File: src/rtl/wca_cic_interpolator.sv
// wca_cic_interpolator: dual-channel I/Q CIC interpolator with shift normalisation, rounding and saturation
module wca_cic_interpolator #(
    parameter int DATA_W   = 16,
    parameter int N_STAGES = 4,
    parameter int ACC_W    = 40
) (
    input  logic                     clock,
    input  logic                     reset,
    input  logic                     enable,
    input  logic                     bypass,
    input  logic                     strobe_in,
    input  logic                     strobe_out,
    input  logic [3:0]               log2_rate,
    input  logic signed [DATA_W-1:0] in_i,
    input  logic signed [DATA_W-1:0] in_q,
    output logic signed [DATA_W-1:0] out_i,
    output logic signed [DATA_W-1:0] out_q,
    output logic                     out_valid,
    output logic                     overrun
);
    localparam logic signed [ACC_W-1:0] MAX = ACC_W'(2 ** (DATA_W - 1) - 1);
    localparam logic signed [ACC_W-1:0] MIN = ~MAX;
    logic                     clr, flush, s_valid;
    logic [7:0]               sh;
    logic signed [ACC_W-1:0]  rnd;
    logic signed [DATA_W-1:0] sample [2];
    logic signed [DATA_W-1:0] held   [2];
    logic signed [DATA_W-1:0] result [2];
    logic signed [DATA_W-1:0] sat    [2];
    logic signed [ACC_W-1:0]  sum    [2];
    logic signed [ACC_W-1:0]  r      [2];
    logic signed [ACC_W-1:0]  c      [2][N_STAGES+1];
    logic signed [ACC_W-1:0]  d      [2][N_STAGES];
    logic signed [ACC_W-1:0]  acc    [2][N_STAGES];
    assign clr       = reset | ~enable;
    assign flush     = clr | bypass;
    assign sample[0] = in_i;
    assign sample[1] = in_q;
    assign out_i     = result[0];
    assign out_q     = result[1];
    assign sh        = 8'(N_STAGES - 1) * {4'b0000, log2_rate};
    assign rnd       = (sh != 8'd0) ? ACC_W'(1) << (sh - 8'd1) : '0;
    always_comb begin
        for (int ch = 0; ch < 2; ch++) begin
            sum[ch] = acc[ch][N_STAGES-1] + rnd;
            r[ch]   = sum[ch] >>> sh;
            sat[ch] = (r[ch] > MAX) ? MAX[DATA_W-1:0] : (r[ch] < MIN) ? MIN[DATA_W-1:0] : r[ch][DATA_W-1:0];
        end
    end
    // Filter state; held at zero in bypass so leaving bypass starts clean
    always_ff @(posedge clock) begin
        if (flush) begin
            s_valid <= 1'b0;
            for (int ch = 0; ch < 2; ch++) begin
                for (int k = 0; k <= N_STAGES; k++) c[ch][k] <= '0;
                for (int k = 0; k < N_STAGES; k++) begin
                    d[ch][k]   <= '0;
                    acc[ch][k] <= '0;
                end
            end
        end else begin
            s_valid <= strobe_in | (s_valid & ~strobe_out);
            for (int ch = 0; ch < 2; ch++) begin
                if (strobe_in) begin
                    c[ch][0] <= ACC_W'(sample[ch]);
                    for (int k = 1; k <= N_STAGES; k++) begin
                        c[ch][k]   <= c[ch][k-1] - d[ch][k-1];
                        d[ch][k-1] <= c[ch][k-1];
                    end
                end
                if (strobe_out) begin
                    acc[ch][0] <= acc[ch][0] + (s_valid ? c[ch][N_STAGES] : '0);
                    for (int k = 1; k < N_STAGES; k++) acc[ch][k] <= acc[ch][k] + acc[ch][k-1];
                end
            end
        end
    end
    always_ff @(posedge clock) begin
        if (clr) begin
            out_valid <= 1'b0;
            overrun   <= 1'b0;
            for (int ch = 0; ch < 2; ch++) begin
                result[ch] <= '0;
                held[ch]   <= '0;
            end
        end else begin
            out_valid <= strobe_out;
            if (strobe_in & s_valid & ~strobe_out & ~bypass) overrun <= 1'b1;
            for (int ch = 0; ch < 2; ch++) begin
                if (strobe_in & bypass) held[ch] <= sample[ch];
                if (strobe_out) result[ch] <= bypass ? held[ch] : sat[ch];
            end
        end
    end
endmodule

File: config.mk
export PLATFORM = ihp-sg13g2
export DESIGN_NAME = wca_cic_interpolator
export DESIGN_NICKNAME = d
export VERILOG_FILES = /design/src/rtl/wca_cic_interpolator.sv
export SDC_FILE = /design/constraint.sdc
export NUM_CORES = 2
export LEC_CHECK = 0
export ABC_AREA = 1
export BUFFER_PORTS_ARGS = -buffer_cell sg13g2_buf_4
export CAP_MARGIN = 15
export CELL_PAD_IN_SITES_DETAIL_PLACEMENT = 0
export CELL_PAD_IN_SITES_GLOBAL_PLACEMENT = 2
export CORE_UTILIZATION = 40
export DETAILED_ROUTE_END_ITERATION = 10
export PLACE_DENSITY = 0.94
export SYNTH_ARGS = -nofsm -noshare
export SYNTH_HDL_FRONTEND = slang
export SYNTH_SLANG_ARGS = --single-unit
File: constraint.sdc
create_clock -name clock -period 4.57 [get_ports clock]
set_clock_uncertainty 0.05 [all_clocks]
set_input_delay 0.457 -clock clock [delete_from_list [all_inputs] [get_ports clock]]
set_output_delay 0.457 -clock clock [all_outputs]
set_load 0.05 [all_outputs]
==> metrics <==
status=complete, but fails checks; violated checks=fanout limit; largest net degree at the start of global routing=17; Hold Fails Final Rpt=0; hold endpoint=held[0][5]; gpl congestion=about 0.5; Power Density=152 nW/µm²; Crit path arrival time=4320 ps; commonest register cell after synthesis=dfrbpq_1; IO Pins=76; wire length on Metal2=~130 mm; RSZ-0062 raised after global routing=false; CTS tree=done; WS Path Type=in2reg; r2r startpoint=acc[1][2]; reg2reg setup slack=630 ps; final setup fails=0; clock power share=about 41%; post-route insts no fill=11100; slowest cell delay on critical path=~230 ps; Fmax=approximately 250 MHz; cell mode on critical path=nand2_2; first-pass GRT wire length=387 mm; die width=a little under 600 µm; die height=between 500 and 600 µm; Peak VDD IR=approximately 6.2 mV; critical path capture point type=flip-flop; Final Routed Wirelength=250 mm; final worst setup slack=between 500 and 600 ps; final hold slack=152 ps; hold wc startpoint=in_i[5]; period utilisation layout=88.9%; DRC violations left=0; HPWL after DPL=between 200 and 250 mm; # rows=approximately 150; Root Driver=buf_16; max-fanout violation count=1; pre-CTS setup slack=~150 ps; Switch Pwr=~3500 µW; WL Metal3=about 110 mm; Slew HR=74.9%; final core occ=between 40% and 50%; n_diodes=0; Yosys reg bits=just over 900; layout cell share with drive strength beyond 1=approximately 5.5%; remaining antenna violation count=0; vias in the first global route=~60000; Sw Share=17.0%; core area=between 300000 and 400000 µm²; Synth cell types=37; top layer in use=Metal5; gr ovfl total=0; Int Power=16900 µW; Post-Syn Instances=between 10000 and 15000; Layout area overhead=10.2%; Post-CTS Setup Inserts=0; logic gate share of total power=about 5%; clock buffers created by TritonCTS=~170; min-delay worst type=in2reg; I/O Buffers=75; max_cap viols=0; WL/cell=22.5 µm; CP required=just under 5000 ps; worst skew pair latency=430 ps; synthesized area=between 100000 and 150000 µm²; Min Clock Period, post-route=about 4100 ps; clk sink count=about 900; Mean Syn Cell Area=~12 µm²; Synth Warn #=1; Seq pwr share=a little over half; 1st-iter DRT viols=about 2800; maximum fanout along the worst path=8; net count reported at finish=11100; setup_tns=0 ps; initial core utilization=between 40% and 50%; dpl cells=around 11000; CTS Buffer Depth=4; worst slew pin tran=roughly 630 ps; Setup crit start kind=input port; initial antenna violation count=2; reg-to-reg endpoint=result[0][25]; clock-pin slew on the worst setup and hold paths=~20 ps; total die area=344000 µm²; LEAKAGE=roughly 11 µW; hold_buf cts=0; total number of vias=61300; Max Slew Vio Count=0; post-synthesis sequential area ratio=37.0%; num tapcells=0; number of H-tree levels=5; Total GRT Usage=a little under a tenth; Vias/cell=5.52; DRT Pass-1 Iters=6; CP max stage cell=nor2_1; routed wl Metal4=8.35 mm; Min-Delay Path Depth=3; post-CTS sizing=0; Reg2Reg Depth=36
-- placed cells by master (no fill, tap or decap), types with 103 or more instances in the layout --
cell      instances
a21oi_1         753
tiehi           919
buf_1           436
nor2b_1         124
nand3_1         513
xnor2_1         213
nand2b_1        192
dfrbpq_1        919
nand2_1        1948
inv_1          1532
nor2_1         1146
nand3b_1        103
buf_16          178
nand2_2         270
o21ai_1        1244
-- how the worst max path moves through the flow --
stage / from / to / cells after the start
after floorplan: log2_rate[3] / result[0][27] / 49
after global placement: log2_rate[2] / result[0][25] / 38
after detailed placement: log2_rate[2] / result[0][25] / 38
after CTS: acc[1][2] / result[0][25] / 36
after global routing: acc[1][2] / result[0][25] / 36
final: log2_rate[2] / result[0][25] / 38
-- cells by family (layout without fill, tap and decap cells) --
kind of cell           after synthesis  in the layout  share of synthesized area, %
AO/OA/AOI/OAI                     2153           2153                          16.5
XOR/XNOR                           300            300                          3.58
flip-flops                         919            919                          37.0
multiplexers                         7              7                         0.104
other                                1            919                       0.00597
buffers and inverters             2258           2248                          12.5
AND/OR/NAND/NOR                   4560           4560                          30.3
-- per-stage QoR --
stage	area (µm²)	total power, µW
4_1_cts	134000	20400
6_report	134000	20400
3_5_place_dp	126000	12000
3_3_place_gp	126000	12000
5_1_grt	134000	20900
2_1_floorplan	128000	11800
-- Yosys cell counts (65+ instances only) --
master | n | share of area [%]
nand2_1 | 1948 | 12
inv_1 | 1531 | 6.8
o21ai_1 | 1244 | 9.3
nor2_1 | 1146 | 6.8
dfrbpq_1 | 919 | 37
a21oi_1 | 753 | 5.6
buf_1 | 531 | 3.2
nand3_1 | 513 | 3.8
nand2_2 | 270 | 2.4
xnor2_1 | 213 | 2.5
nand2b_1 | 192 | 1.4
nor2b_1 | 124 | 0.92
nand3b_1 | 103 | 1.1
nor3_1 | 89 | 0.66
xor2_1 | 87 | 1.0
and2_1 | 83 | 0.62
a21o_1 | 73 | 0.76
buf_2 | 65 | 0.48
-- metal layers --
layer   track usage (%)  vias up
Metal4            0.414       10
Metal3             15.6     1085
Metal1                -    33500
Metal2             21.3    26700
Metal5                0        -
-- registers in the layout, summed over array words and instances (netlist names) --
name / cells
s_valid: 1
acc: 320
overrun: 1
d: 226
held: 32
out_valid: 1
c: 306
result: 32
-- power groups by stage --
stage | Sequential (µW) | Clock (µW) | Combinational (µW)
after CTS | 11000 | 8510 | 977
after detailed placement | 11000 | 0 | 973
final | 11000 | 8410 | 991
after global placement | 11000 | 0 | 975
after global routing | 11000 | 8840 | 1110
after floorplan | 11100 | 0 | 710
-- worst max-delay path: cells and delay by family --
| kind | cells | cell delay, ps |
|---|---|---|
| AND/OR/NAND/NOR | 33 | 3270 |
| buffers and inverters | 5 | 580 |
-- cell type report --
| type | instances | area (µm²) |
|---|---|---|
| repair buffers | 518 | 4320 |
| tie cells | 919 | 6670 |
| multi-input cells | 7020 | 61500 |
| flip-flops and latches | 919 | 45000 |
| clock buffers | 178 | 8070 |
| clock inverters | 2 | 12.7 |
| inverters | 1550 | 8490 |
| fillers | 19200 | 168000 |
No activity file was read; power rests on OpenSTA's default activity.
